===== config.mk =====
export PLATFORM = ihp-sg13g2
export DESIGN_NAME = dram_port_arbiter
export DESIGN_NICKNAME = d
export VERILOG_FILES = /design/src/rtl/dram_arb_pkg.sv /design/src/rtl/dram_arb_watchdog.sv /design/src/rtl/dram_port_arbiter.sv
export SDC_FILE = /design/constraint.sdc
export NUM_CORES = 1
export LEC_CHECK = 0
export ABC_AREA = 1
export BUFFER_PORTS_ARGS = -buffer_cell sg13g2_buf_4
export CORE_AREA = 25 25 435 438
export DETAILED_ROUTE_END_ITERATION = 8
export DIE_AREA = 0 0 460 463
export HOLD_SLACK_MARGIN = 0.06
export MAX_ROUTING_LAYER = Metal4
export SETUP_SLACK_MARGIN = 0.05
export SLEW_MARGIN = 20
export SYNTH_ARGS = -nofsm -noshare
export SYNTH_HDL_FRONTEND = slang
export SYNTH_SLANG_ARGS = --single-unit

===== constraint.sdc =====
create_clock -name clock -period 1.31 [get_ports clock]
set_input_delay 0.1965 -clock clock [delete_from_list [all_inputs] [get_ports clock]]
set_output_delay 0.1965 -clock clock [all_outputs]
set_load 0.01 [all_outputs]

===== src/rtl/dram_arb_pkg.sv =====
// Shared types and default sizes for the DRAM port arbiter.
// The block typedef is one cache line, as carried on every port.
package dram_arb_pkg;

    localparam int DRAM_ADDRESS_SIZE = 24;
    localparam int DRAM_WORD_SIZE    = 32;
    localparam int DRAM_BLOCK_SIZE   = 8;

    typedef enum logic [1:0] {
        ARB_IDLE,
        ARB_GRANT1,
        ARB_GRANT2,
        ARB_DONE
    } arb_state_t;

    typedef enum logic {
        PORT1,
        PORT2
    } port_id_t;

    typedef logic [DRAM_WORD_SIZE-1:0] dram_block_t [DRAM_BLOCK_SIZE];

endpackage


===== src/rtl/dram_arb_watchdog.sv =====
// Saturating transfer watchdog. The count reaches TIMEOUT_CYCLES-1 on the
// last tolerated GRANT cycle, and expired registers one edge later.
module dram_arb_watchdog #(
    parameter int TIMEOUT_CYCLES = 1024
) (
    input  logic clock,
    input  logic reset,
    input  logic clear,
    input  logic enable,
    output logic expired
);

    localparam int               CNT_W = $clog2(TIMEOUT_CYCLES);
    localparam logic [CNT_W-1:0] LAST  = CNT_W'(TIMEOUT_CYCLES - 1);

    logic [CNT_W-1:0] count_q, count_d;
    logic             expired_q, expired_d;

    always_comb begin
        count_d   = count_q;
        expired_d = expired_q;
        if (clear) begin
            count_d   = '0;
            expired_d = 1'b0;
        end else if (enable) begin
            expired_d = expired_q || (count_q == LAST);
            if (count_q != LAST) begin
                count_d = count_q + 1'b1;
            end
        end
    end

    always_ff @(posedge clock or negedge reset) begin
        if (!reset) begin
            count_q   <= '0;
            expired_q <= 1'b0;
        end else begin
            count_q   <= count_d;
            expired_q <= expired_d;
        end
    end

    assign expired = expired_q;

endmodule


===== src/rtl/dram_port_arbiter.sv =====
// Round-robin sequencer of the single DRAM block port between the icache
// refill port (p1, read-only) and the dcache refill/writeback port (p2).
module dram_port_arbiter
    import dram_arb_pkg::*;
#(
    parameter int ADDR_W         = DRAM_ADDRESS_SIZE,
    parameter int WORD_W         = DRAM_WORD_SIZE,
    parameter int BLOCK_WORDS    = DRAM_BLOCK_SIZE,
    parameter int TIMEOUT_CYCLES = 1024
) (
    input  logic              clock,
    input  logic              reset,
    input  logic              p1_request,
    input  logic [ADDR_W-1:0] p1_address,
    output logic [WORD_W-1:0] p1_read_data [BLOCK_WORDS],
    output logic              p1_acknowledge,
    input  logic              p2_request,
    input  logic [ADDR_W-1:0] p2_address,
    input  logic              p2_we,
    input  logic [WORD_W-1:0] p2_write_data [BLOCK_WORDS],
    output logic [WORD_W-1:0] p2_read_data [BLOCK_WORDS],
    output logic              p2_acknowledge,
    output logic              mem_request,
    output logic [ADDR_W-1:0] mem_address,
    output logic              mem_we,
    output logic [WORD_W-1:0] mem_write_data [BLOCK_WORDS],
    input  logic [WORD_W-1:0] mem_read_data [BLOCK_WORDS],
    input  logic              mem_acknowledge,
    output logic              busy,
    output logic              timeout_error
);

    arb_state_t        state_q, state_d;
    port_id_t          last_grant_q, last_grant_d;
    logic              mem_request_q, mem_request_d;
    logic              mem_we_q, mem_we_d;
    logic [ADDR_W-1:0] mem_address_q, mem_address_d;
    logic [WORD_W-1:0] mem_write_data_q [BLOCK_WORDS];
    logic [WORD_W-1:0] mem_write_data_d [BLOCK_WORDS];
    logic [WORD_W-1:0] p1_read_data_q [BLOCK_WORDS];
    logic [WORD_W-1:0] p1_read_data_d [BLOCK_WORDS];
    logic [WORD_W-1:0] p2_read_data_q [BLOCK_WORDS];
    logic [WORD_W-1:0] p2_read_data_d [BLOCK_WORDS];
    logic              p1_ack_q, p1_ack_d;
    logic              p2_ack_q, p2_ack_d;
    logic              busy_q, busy_d;
    logic              timeout_error_q, timeout_error_d;
    logic              wd_clear, wd_enable, wd_expired;

    assign wd_enable = (state_q == ARB_GRANT1) || (state_q == ARB_GRANT2);

    dram_arb_watchdog #(
        .TIMEOUT_CYCLES(TIMEOUT_CYCLES)
    ) u_watchdog (
        .clock  (clock),
        .reset  (reset),
        .clear  (wd_clear),
        .enable (wd_enable),
        .expired(wd_expired)
    );

    always_comb begin
        state_d          = state_q;
        last_grant_d     = last_grant_q;
        mem_we_d         = mem_we_q;
        mem_address_d    = mem_address_q;
        mem_write_data_d = mem_write_data_q;
        p1_read_data_d   = p1_read_data_q;
        p2_read_data_d   = p2_read_data_q;
        timeout_error_d  = timeout_error_q;
        wd_clear         = 1'b0;

        case (state_q)
            ARB_IDLE: begin
                // On a tie the port that did not win last time goes next.
                if (p2_request && (!p1_request || last_grant_q == PORT1)) begin
                    state_d          = ARB_GRANT2;
                    last_grant_d     = PORT2;
                    mem_address_d    = p2_address;
                    mem_we_d         = p2_we;
                    mem_write_data_d = p2_write_data;
                    wd_clear         = 1'b1;
                end else if (p1_request) begin
                    state_d       = ARB_GRANT1;
                    last_grant_d  = PORT1;
                    mem_address_d = p1_address;
                    mem_we_d      = 1'b0;
                    wd_clear      = 1'b1;
                end
            end
            ARB_GRANT1, ARB_GRANT2: begin
                // A late ack beats the watchdog expiring on the same edge.
                if (mem_acknowledge) begin
                    state_d = ARB_DONE;
                    if (state_q == ARB_GRANT1) begin
                        p1_read_data_d = mem_read_data;
                    end else if (!mem_we_q) begin
                        p2_read_data_d = mem_read_data;
                    end
                end else if (wd_expired) begin
                    state_d         = ARB_DONE;
                    timeout_error_d = 1'b1;
                end
            end
            ARB_DONE: state_d = ARB_IDLE;
            default:  state_d = ARB_IDLE;
        endcase

        mem_request_d = (state_d == ARB_GRANT1) || (state_d == ARB_GRANT2);
        busy_d        = (state_d != ARB_IDLE);
        p1_ack_d      = (state_d == ARB_DONE) && (state_q == ARB_GRANT1);
        p2_ack_d      = (state_d == ARB_DONE) && (state_q == ARB_GRANT2);
    end

    always_ff @(posedge clock or negedge reset) begin
        if (!reset) begin
            state_q          <= ARB_IDLE;
            last_grant_q     <= PORT1;
            mem_request_q    <= 1'b0;
            mem_we_q         <= 1'b0;
            mem_address_q    <= '0;
            mem_write_data_q <= '{default: '0};
            p1_read_data_q   <= '{default: '0};
            p2_read_data_q   <= '{default: '0};
            p1_ack_q         <= 1'b0;
            p2_ack_q         <= 1'b0;
            busy_q           <= 1'b0;
            timeout_error_q  <= 1'b0;
        end else begin
            state_q          <= state_d;
            last_grant_q     <= last_grant_d;
            mem_request_q    <= mem_request_d;
            mem_we_q         <= mem_we_d;
            mem_address_q    <= mem_address_d;
            mem_write_data_q <= mem_write_data_d;
            p1_read_data_q   <= p1_read_data_d;
            p2_read_data_q   <= p2_read_data_d;
            p1_ack_q         <= p1_ack_d;
            p2_ack_q         <= p2_ack_d;
            busy_q           <= busy_d;
            timeout_error_q  <= timeout_error_d;
        end
    end

    assign mem_request    = mem_request_q;
    assign mem_we         = mem_we_q;
    assign mem_address    = mem_address_q;
    assign mem_write_data = mem_write_data_q;
    assign p1_read_data   = p1_read_data_q;
    assign p2_read_data   = p2_read_data_q;
    assign p1_acknowledge = p1_ack_q;
    assign p2_acknowledge = p2_ack_q;
    assign busy           = busy_q;
    assign timeout_error  = timeout_error_q;

endmodule


==> out/qor.csv, run 1 <==
stage,metric,value,unit
timing,"Setup violations, final",0,
status,failing checks,max-fanout violations,
timing,Layout Skew,0.01491,ns
global_route,Metal4 usage,0.9026,%
layout,number of cells in the finished layout apart from fillers,5060,
synthesis,Mapped Avg Cell Area,21.16,um2
setup_path,worst path arrival time,1.43,ns
power,Leakage,5588,nW
setup_path,reg2reg end,mem_address[23],
routing,vias per cell,5.780,
place,Cells after DPL,4366,
place,DP Wirelength,165000,um
power,pwr dens,1152,nW/um2
power,Gate power share,30.8,%
timing,RSZ-0062 raised after global routing,true,
routing,Routed wire per std cell,41.07,um
setup_path,Reg2Reg Setup Slack,0.10,ns
global_route,antenna violations before repair,0,
routing,Routed Antenna Nets,0,
routing,DRT Pass-1 Iters,6,
clocking,Clock Pin Slew Worst Setup and Hold Paths,0.03,ns
global_route,busiest layer in global routing,Metal2,
setup_path,"Data required, critical path",1.53,ns
setup_path,nature of the critical path startpoint,register,
floorplanning,core area,167200,um2
floorplanning,Die W,460,um
synthesis,Mapped Nets,3272,
routing,via count,29250,
timing,Slew headroom,89.94,%
global_route,largest net degree at the start of global routing,17,
power,Clock power frac,19.9,%
global_route,GRT Metal3 Usage,19.60,%
floorplanning,Die Area,213000,um2
layout,final net count,5617,
clocking,total CTS buffers,119,
routing,Detailed Route Iter0 Violations,1784,
synthesis,synthesized area,57270,um2
flow_run,max cap viols,0,
place,Place WS,-0.01466,ns
clocking,clk buf depth,3,
global_route,vias in the first global route,30650,
synthesis,Mapped Cells,2706,
timing,max-fanout violation count,1,
power,Max rail drop VDD,0.03464,V
routing,DRT Wirelength,207800,um
setup_path,Worst Path Max Fanout,8,
clocking,Clock H-tree levels,4,
timing,Post-Route Setup TNS,0,ns
setup_path,Critical Path Sink Type,register,
layout,fillers,7987,
setup_path,CP peak stage delay,0.18,ns
place,IO buf count,1363,
clocking,clock tree sinks,812,
timing,final hold vios,0,
floorplanning,Initial Util,34.26,%
floorplanning,Rows,108,
synthesis,post-synth cell types,22,
synthesis,yosys warns,1,
synthesis,Synth Register Bits,812,
power,register share of total power,49.3,%
setup_path,reg2reg start,last_grant_q,
setup_path,Reg2Reg Depth,8,
status,status,"finished, violations left",
setup_path,"Slowest-stage cell, CP",dfrbpq_1,
power,Sw Ratio,25.46,%
global_route,Tot GR Track Use,16.73,%
layout,# diodes,0,
global_route,GRT overflow,0,
clocking,TritonCTS clock tree,done,
floorplanning,DIE HEIGHT,463,um
place,GP Congestion,0.8216,
worst_hold_path,min-delay worst type,in2async,
setup_path,CP Cell Sequence,nand2_1 -> nand2_1 -> buf_2 -> buf_1 -> buf_2 -> nand2b_1 -> o21ai_1 -> o21ai_1,
clocking,CTS root buffer,buf_16,
floorplanning,tap cells,0,
timing,Max Transition Viols Final,0,
global_route,Global Route Metal2 Usage,29.04,%
timing,min Tclk post-route,1.208,ns
synthesis,register area share after synthesis,69.46,%
setup_path,critical path class,reg2reg,
routing,DRC errors left,0,
global_route,global-route wire length before repair,282400,um
clocking,worst skew pair latency,0.37,ns
layout,share of layout cells above drive strength 1,33.87,%
power,Sw Pwr,28.02,mW
power,Pwr Total,110.1,mW
timing,Highest Clock Rate,828.0,MHz
floorplanning,I/O pin total,1364,
timing,Tightest Pin Transition,0.2523,ns
timing,fin crit share,92.20,%
layout,area delta synth->final,66.85,%
power,internal power,82.03,mW
timing,final setup margin,0.1022,ns
cells in the mapped netlist (all sizes together):
| master | count | area [um2] |
|---|---|---|
| dfrbpq | 812 | 39780 |
| o21ai | 562 | 5098 |
| nand2 | 555 | 4039 |
| inv | 276 | 1504 |
| mux2 | 256 | 4645 |
| buf | 167 | 1430 |
| nand2b | 25 | 226.8 |
| nand3 | 16 | 145.2 |
| nand4 | 9 | 97.98 |
| nor2 | 9 | 65.32 |
| nor3 | 6 | 76.20 |
| xnor2 | 5 | 72.58 |
| a21oi | 4 | 36.29 |
| xor2 | 2 | 29.03 |
| a21o | 1 | 12.70 |
| nor2b | 1 | 9.072 |
flip-flops by register name (all words and copies together), names as in the netlist:
register            count
mem_we                  1
last_grant_q            1
u_watchdog.count_q     10
mem_address            24
mem_request             1
timeout_error           1
busy                    1
p1_read_data          256
p2_read_data          256
p1_acknowledge          1
state_q                 2
u_watchdog.expired      1
mem_write_data        256
p2_acknowledge          1
worst max-delay path by stage:
stage | startpoint | endpoint | slack, ns | depth (start not counted)
after floorplan | u_watchdog.count_q[0] | u_watchdog.count_q[8] | 0.16 | 11
after global placement | state_q[1] | p2_read_data[152] | 0.03 | 8
after detailed placement | state_q[1] | p2_read_data[153] | -0.01 | 8
after CTS | state_q[1] | p2_read_data[27] | 0.05 | 9
after global routing | state_q[1] | p1_read_data[85] | 0.05 | 10
final | last_grant_q | mem_address[23] | 0.10 | 8
cell usage in the layout (no fill, tap or decap), types with 2 or more instances in the layout:
master,synthesis,final
buf_4,2,1409
dfrbpq_1,812,812
o21ai_1,562,562
dlygate4sd3_1,0,562
nand2_1,552,551
inv_1,275,274
mux2_1,256,256
buf_1,77,255
buf_16,0,136
buf_2,85,116
buf_8,3,42
nand2b_1,25,25
nand3_1,16,16
nand4_1,9,9
nor2_1,9,8
xnor2_1,5,5
a21oi_1,4,4
nand2_2,3,4
nor3_1,3,3
nor3_2,3,3
inv_2,1,2
xor2_1,2,2
area by class of cell:
| cell class | count | area [um2] | share of cell area [%] |
|---|---|---|---|
| clock buffer | 129 | 5851 | 6.124 |
| multi-input combinational | 1451 | 14560 | 15.24 |
| clock inverter | 1 | 10.89 | 0.01139 |
| sequential | 812 | 39780 | 41.63 |
| timing repair buffer | 2391 | 33840 | 35.42 |
| inverter | 276 | 1506 | 1.576 |
worst max-delay path, delay by kind of cell, from the launching register on:
| family | cells | cell delay [ns] |
|---|---|---|
| simple gates | 3 | 0.22 |
| buf+inv | 3 | 0.48 |
| compound gates | 2 | 0.19 |
| flops | 1 | 0.18 |
logic make-up (layout without fill, tap and decap cells):
| family | count (synthesis) | after routing | share of synthesized area (%) |
|---|---|---|---|
| multiplexers | 256 | 256 | 8.111 |
| XOR/XNOR | 7 | 7 | 0.1774 |
| AO/OA/AOI/OAI | 567 | 567 | 8.989 |
| flip-flops | 812 | 812 | 69.46 |
| AND/OR/NAND/NOR | 621 | 621 | 8.136 |
| buffers and inverters | 443 | 2797 | 5.123 |
stage by stage:
stage | cell area [um2] | hold WS [ns] | utilization (%)
2_1_floorplan | 57270 | 0.2820 | -
5_1_grt | 95550 | 0.1453 | 57.16
6_report | 95550 | 0.2224 | 57.16
4_1_cts | 95330 | 0.1316 | 57.03
3_5_place_dp | 80270 | 0.2831 | 48.02
3_3_place_gp | 80260 | 0.2795 | 48.02
power groups by stage:
stage | Clock [mW] | Combinational (mW) | Sequential (mW)
2_1_floorplan | 0 | 8.89 | 55.0
3_3_place_gp | 0 | 31.9 | 54.1
3_5_place_dp | 0 | 32.2 | 54.1
4_1_cts | 21.9 | 33.4 | 54.1
5_1_grt | 22.8 | 36.0 | 55.1
6_report | 21.9 | 33.9 | 54.3
metal layers:
metal / routed length [um] / part of all wire, %
Metal4: 8791 / 4.2
Metal5: 0 / 0
Metal2: 105900 / 51
Metal3: 93100 / 45
repair_timing:
action,4_1_cts,5_1_grt
setup buffers,1,1
pin swaps,1,8
gates cloned,0,0
setup endpoints to repair,54,266
hold buffers,562,0
hold endpoints to repair,796,0
gates resized for setup,2,63
(Power assumes the default switching activity.)
==> run 2, diff against run 1 <==
- CELL_PAD_IN_SITES_DETAIL_PLACEMENT: not set -> 0
- CELL_PAD_IN_SITES_GLOBAL_PLACEMENT: not set -> 1
- CORE_AREA: 25 25 435 438 -> 25 25 445 448
- DIE_AREA: 0 0 460 463 -> 0 0 470 473
- PLACE_DENSITY_LB_ADDON: not set -> 0.1
- TNS_END_PERCENT: not set -> 20
==> run 2 against run 1 <==
Effect of this change: the flow still finishes with violations (max-fanout violations); largest power group unchanged; power about the same; highest routed layer unchanged; global-route usage is 0.62 points lower; clock skew down 0.0076 ns; first-iteration DRC count down 21%; non-clock buffer count up 7.
==> out/qor.csv, run 2 (synthesis gave the netlist of run 1 again) <==
stage,metric,value,unit,change
status,status,"finished, violations left",,
status,failing checks,max-fanout violations,,
layout,area delta synth->final,67.51,%,
power,Max rail drop VDD,0.04734,V,+37%
routing,DRT Pass-1 Iters,5,,-1
timing,Max Transition Viols Final,0,,unchanged
floorplanning,tap cells,0,,unchanged
clocking,total CTS buffers,119,,unchanged
layout,Seq. cell area,39780,um2,unchanged
floorplanning,Initial Util,32.53,%,-1.7 points
timing,RSZ-0062 raised after global routing,true,,
global_route,global-route wire length before repair,279400,um,-1.1%
clocking,Clock Pin Slew Worst Setup and Hold Paths,0.03,ns,about the same
routing,Detailed Route Iter0 Violations,1406,,-21%
timing,hold_ws,0.1678,ns,-0.05460 ns
layout,fillers,9273,,+16%
place,Place WS,-0.1565,ns,-0.1418 ns
routing,DRC errors left,0,,unchanged
setup_path,"Data required, critical path",1.54,ns,about the same
place,DP Wirelength,175100,um,+6.1%
global_route,largest net degree at the start of global routing,17,,unchanged
global_route,Tot GR Track Use,16.11,%,-0.62 points
clocking,TritonCTS clock tree,done,,
clocking,CTS root buffer,buf_16,,
worst_hold_path,min-delay worst type,in2reg,,
timing,"Setup violations, final",0,,unchanged
timing,max-fanout violation count,1,,unchanged
clocking,clock tree sinks,812,,unchanged
layout,final net count,5624,,+0.12%
routing,via count,28040,,-4.1%
floorplanning,DIE HEIGHT,473,um,+2.2%
floorplanning,core area,176000,um2,+5.3%
layout,fin area,95930,um2,+0.40%
place,Post-DP Area,80730,um2,+0.57%
layout,"commonest non-fill, non-tap cell in the layout",buf_4,,
place,GP Congestion,0.8118,,-1.2%
layout,most frequent cells in the layout,"buf_4 (1,410), dfrbpq_1 (812), o21ai_1 (562), dlygate4sd3_1 (560), nand2_1 (550)",,
setup_path,worst path arrival time,1.46,ns,+0.03 ns
global_route,vias in the first global route,30750,,+0.33%
layout,area of the multi-input gates,14560,um2,unchanged
routing,Routed Antenna Nets,0,,unchanged
floorplanning,Rows,111,,+2.8%
timing,min Tclk post-route,1.222,ns,+0.01448 ns
timing,Slew headroom,90.23,%,+0.29 points
timing,Tightest Pin Transition,0.2449,ns,-0.007323 ns
global_route,GRT overflow,0,,unchanged
setup_path,critical path class,in2reg,,
routing,vias per cell,5.534,,-4.2%
floorplanning,Die W,470,um,+2.2%
setup_path,nature of the critical path startpoint,input port,,
layout,# diodes,0,,unchanged
timing,final hold vios,0,,unchanged
timing,final setup margin,0.08773,ns,-0.01448 ns
layout,final core utilization,54.50,%,-2.7 points
flow_run,max cap viols,0,,unchanged
routing,DRT Wirelength,207300,um,-0.24%
power,pwr dens,1146,nW/um2,-0.47%
setup_path,Worst Path Max Fanout,8,,unchanged
timing,Highest Clock Rate,818.2,MHz,-1.2%
layout,share of layout cells above drive strength 1,34.06,%,+0.19 points
timing,fin crit share,93.30,%,+1.1 points
routing,Routed wire per std cell,40.92,um,-0.37%
clocking,worst skew pair latency,0.37,ns,about the same
power,Leakage,6012,nW,+7.6%
floorplanning,Die Area,222300,um2,+4.4%
timing,Layout Skew,0.007276,ns,-0.007636 ns
floorplanning,I/O pin total,1364,,unchanged
setup_path,Critical Path Sink Type,register,,
clocking,Clock H-tree levels,4,,unchanged
place,IO buf count,1363,,unchanged
global_route,antenna violations before repair,0,,unchanged
clocking,clk buf depth,3,,unchanged
run 2: routing by layer:
metal / track usage [%] / up-vias / routed length (um)
Metal5: - / - / 0
Metal4: 0.04303 / 0 / 3811
Metal3: 20.41 / 388 / 99870
Metal2: 26.80 / 13460 / 103600
Metal1: - / 14200 / -
run 2: cell type report:
type	instances	share of cell area (%)
repair buffers	2398	35.67
inverters	276	1.570
clock buffers	129	6.100
multi-input cells	1451	15.18
clock inverters	1	0.01135
flip-flops and latches	812	41.47
run 2: where the power goes:
| part | switching, mW | internal [mW] |
|---|---|---|
| Clock | 7.57 | 14.3 |
| Combinational | 16.0 | 18.4 |
| Sequential | 4.30 | 49.4 |
| Total | 27.9 | 82.1 |
run 2: path summary, 6_finish.rpt:
kind	startpoint	endpoint	slack, ns	depth (start not counted)
setup / recovery	mem_acknowledge	p2_read_data[161]	0.09	10
hold / removal	p1_address[0]	mem_address[0]	0.17	4
hold reg to reg	p1_read_data[125]	p1_read_data[125]	0.29	2
setup reg to reg	state_q[1]	p2_read_data[124]	0.11	9
min in group asynchronous	reset	mem_write_data[24]	0.23	2
max in group asynchronous	reset	mem_address[11]	0.60	4
run 2: worst max-delay path: stages:
cell and delay (ns):
dlygate4sd3_1 0.39, buf_4 0.09, nand3_1 0.04, buf_4 0.10, buf_4 0.13, buf_8 0.10, buf_4 0.11, buf_1 0.16
nand2_1 0.08, o21ai_1 0.05
run 2: timing repair:
action,in CTS,in global routing
pin swaps,1,0
resized for setup,11,45
hold endpoints to repair,795,0
endpoints found under the setup margin,185,387
setup buffers,1,2
hold buffers,560,0
run 2: through the flow:
stage                     power [mW]  cells  setup TNS, ns
after floorplan                63.85   2706              0
after CTS                      110.2   5065              0
after global routing           114.2   5067              0
final                          110.0   5067              0
after global placement         86.80   4369         -2.058
after detailed placement       86.98   4375         -4.144
==> run 3, diff against run 2 <==
- CORE_AREA: 25 25 445 448 -> not set
- CORE_ASPECT_RATIO: not set -> 1.75
- CORE_MARGIN: not set -> 25
- CORE_UTILIZATION: not set -> 39
- DIE_AREA: 0 0 470 473 -> not set
- SYNTH_HIERARCHICAL: not set -> 1
==> run 3 against run 2 <==
Effect of this change: the run ends with max-fanout violations, negative setup slack unresolved; clock power is essentially flat; clock skew grew 0.012 ns; first-iteration DRC count grew 16%; core utilization grew 8.7 points; non-clock buffer count grew 52; global-route usage grew 2.5 points; clock-buffer cell count is the same; critical path depth grew 1; area after synthesis grew 6.1%; flip-flop and latch count is the same; via count grew 11%.
==> out/qor.csv, run 3 <==
stage,metric,value,unit,change
synthesis,Synth Flop Type,dfrbpq_1,,
layout,share of layout cells above drive strength 1,30.12,%,-3.9 points
timing,hold_ws,0.1325,ns,-0.03537 ns
routing,Routed wire per std cell,37.38,um,-8.7%
layout,"commonest non-fill, non-tap cell in the layout",buf_4,,
setup_path,crit path to,mem_write_data[126],,
setup_path,Worst Path Max Fanout,8,,unchanged
global_route,vias in the first global route,33130,,+7.7%
routing,DRC errors left,0,,unchanged
clocking,total CTS buffers,119,,unchanged
synthesis,mux share of post-synthesis cell area,0,%,-8.1 points
timing,max-fanout violation count,1,,unchanged
routing,Detailed Route Iter0 Violations,1635,,+16%
synthesis,Mapped Cells,3313,,+22%
power,Max rail drop VDD,0.04292,V,-9.3%
layout,number of cells in the finished layout apart from fillers,5706,,+13%
setup_path,critical path startpoint,p1_request,,
setup_path,Reg2Reg Setup Slack,0.09,ns,-0.02 ns
routing,Max Used Layer,Metal4,,
floorplanning,Die W,348.3,um,-26%
timing,Slew headroom,79.89,%,-10 points
floorplanning,Rows,137,,+23%
synthesis,Synth Register Bits,812,,unchanged
floorplanning,tap cells,0,,unchanged
layout,final net count,6257,,+11%
synthesis,synth cell count leaders,"nand2_1 (921), dfrbpq_1 (812), o21ai_1 (769)",,
global_route,antenna violations before repair,6,,+6
floorplanning,DIE HEIGHT,572.1,um,+21%
timing,Max Transition Viols Final,0,,unchanged
floorplanning,Initial Util,39.41,%,+6.9 points
synthesis,post-synth cell types,25,,+14%
synthesis,"count leader, synth",nand2_1,,
setup_path,worst path arrival time,1.54,ns,+0.08 ns
synthesis,synthesized area,60740,um2,+6.1%
synthesis,XOR/XNOR Fraction of Synth Area,0.04779,%,-0.13 points
setup_path,critical path class,in2reg,,
timing,final hold vios,0,,unchanged
routing,via count,31160,,+11%
clocking,TritonCTS clock tree,done,,
setup_path,"Data required, critical path",1.53,ns,about the same
layout,area delta synth->final,60.32,%,
synthesis,Synth area leaders,"dfrbpq_1 (65%), o21ai_1 (11%), nand2_1 (11%), inv_1 (4.7%), buf_8 (3.0%)",,
setup_path,reg2reg end,mem_write_data[126],,
global_route,global-route wire length before repair,293300,um,+5.0%
synthesis,Simple-Gate Fraction of Synth Area,12.27,%,+4.1 points
synthesis,largest family of logic cells by synthesized area,simple AND/OR/NAND/NOR gates,,
routing,Metal4 WL,3630,um,-4.7%
clocking,Clock Pin Slew Worst Setup and Hold Paths,0.03,ns,about the same
setup_path,Critical Path Sink Type,register,,
timing,min Tclk post-route,1.314,ns,+0.09207 ns
timing,Layout Skew,0.01895,ns,+0.01167 ns
timing,"Setup violations, final",2,,+2
global_route,largest net degree at the start of global routing,17,,unchanged
global_route,GRT overflow,0,,unchanged
timing,fin crit share,100.3,%,+7.0 points
status,status,"finished, violations left",,
synthesis,yosys warns,4,,+3
place,GP Congestion,0.8832,,+8.8%
floorplanning,I/O pin total,1364,,unchanged
synthesis,top-area cell type share of the netlist area,65.49,%,-4.0 points
clocking,CTS root buffer,buf_16,,
flow_run,max cap viols,0,,unchanged
place,DP Wirelength,175300,um,+0.12%
routing,WL Metal3,118700,um,+19%
routing,vias per cell,5.462,,-1.3%
global_route,Tot GR Track Use,18.66,%,+2.5 points
timing,final setup margin,-0.004336,ns,-0.09207 ns
place,IO buf count,1363,,unchanged
synthesis,compound-gate portion of the synthesized area,11.57,%,+2.6 points
setup_path,nature of the critical path startpoint,input port,,
floorplanning,core area,154100,um2,-12%
place,Cells after DPL,5014,,+15%
timing,Post-Route Setup TNS,-0.006158,ns,-0.006158 ns
timing,RSZ-0062 raised after global routing,true,,
power,Leakage,4550,nW,-24%
synthesis,Mapped Nets,3879,,+19%
power,pwr dens,1127,nW/um2,-1.7%
setup_path,reg2reg start,state_q[0],,
floorplanning,Die Area,199300,um2,-10%
worst_hold_path,min-delay worst type,in2reg,,
clocking,clock tree sinks,812,,unchanged
setup_path,Reg2Reg Depth,8,,-1
layout,most frequent cells in the layout,"buf_4 (1,409), nand2_1 (920), dfrbpq_1 (810), o21ai_1 (769), dlygate4sd3_1 (554)",,
synthesis,Mapped Avg Cell Area,18.33,um2,-13%
timing,Tightest Pin Transition,0.5043,ns,+0.2594 ns
routing,Routed Antenna Nets,0,,unchanged
timing,Highest Clock Rate,760.8,MHz,-7.0%
clocking,Clock H-tree levels,4,,unchanged
routing,Metal2 wire length,90950,um,-12%
synthesis,top cell type by total area after synthesis,dfrbpq_1,,
routing,DRT Wirelength,213300,um,+2.9%
status,failing checks,"max-fanout violations, negative setup slack",,
routing,DRT Pass-1 Iters,5,,unchanged
clocking,clk buf depth,3,,unchanged
clocking,worst skew pair latency,0.37,ns,about the same
synthesis,register area share after synthesis,65.49,%,-4.0 points
-- run 3: critical path, stage by stage --
cell and delay, ns:
dlygate4sd3_1 0.38, buf_4 0.09, nand2_1 0.03, nand2_1 0.08, nor2b_2 0.11, buf_8 0.12
buf_8 0.09, buf_1 0.11, buf_1 0.16, nand2_1 0.07, o21ai_1 0.07
-- run 3: where the power goes --
group          total [mW]  switching (mW)  internal, mW
clock network        21.9            7.59          14.3
registers            53.8            4.38          49.4
logic                34.1            17.1          17.0
-- run 3: final cells by class --
type	instances	area (um2)
multi-input combinational	1779	14510
inverter	529	2881
fill	7454	56740
clock buffer	129	5851
antenna	6	32.66
timing repair buffer	2450	34310
sequential	812	39780
clock inverter	1	10.89
-- run 3: kinds of logic after synthesis --
logic type | after synthesis
flops | 812
compound gates | 774
simple gates | 1003
buf+inv | 722
xor+xnor | 2
-- run 3: stage by stage --
stage | power [mW] | setup slack [ns] | utilization [%] | cell area, um2
after CTS | 109.5 | 0.07408 | 63.15 | 97320
after detailed placement | 86.33 | -0.3642 | 53.47 | 82400
final | 109.8 | -0.004336 | 63.19 | 97380
after floorplan | 65.07 | 0.1485 | - | 60740
after global routing | 114.0 | 0.01597 | 63.19 | 97380
after global placement | 86.02 | 0.05558 | 53.44 | 82370
-- run 3: how the worst min path moves through the flow --
stage / endpoint / startpoint / cells past startpoint / slack (ns)
finish: mem_address[9] / p1_address[9] / 5 / 0.13
global route: mem_address[9] / p1_address[9] / 5 / 0.07
CTS: mem_address[9] / p1_address[9] / 5 / 0.06
detailed placement: p1_read_data[138] / p1_read_data[138] / 2 / 0.28
global placement: timeout_error / timeout_error / 1 / 0.28
floorplan: u_watchdog/count_q[3] / u_watchdog/count_q[3] / 2 / 0.27
-- run 3: what timing repair did --
action / in CTS / in global routing
hold buffers: 554 / 0
setup buffers: 0 / 2
hold endpoints to repair: 794 / 0
gates resized for setup: 2 / 8
pin swaps: 1 / 2
setup endpoints to repair: 7 / 78
-- run 3: per-layer routing --
layer / global-route usage (%) / vias up
Metal5: - / -
Metal1: - / 15800
Metal4: 0.1157 / 0
Metal2: 26.80 / 14850
Metal3: 26.99 / 512
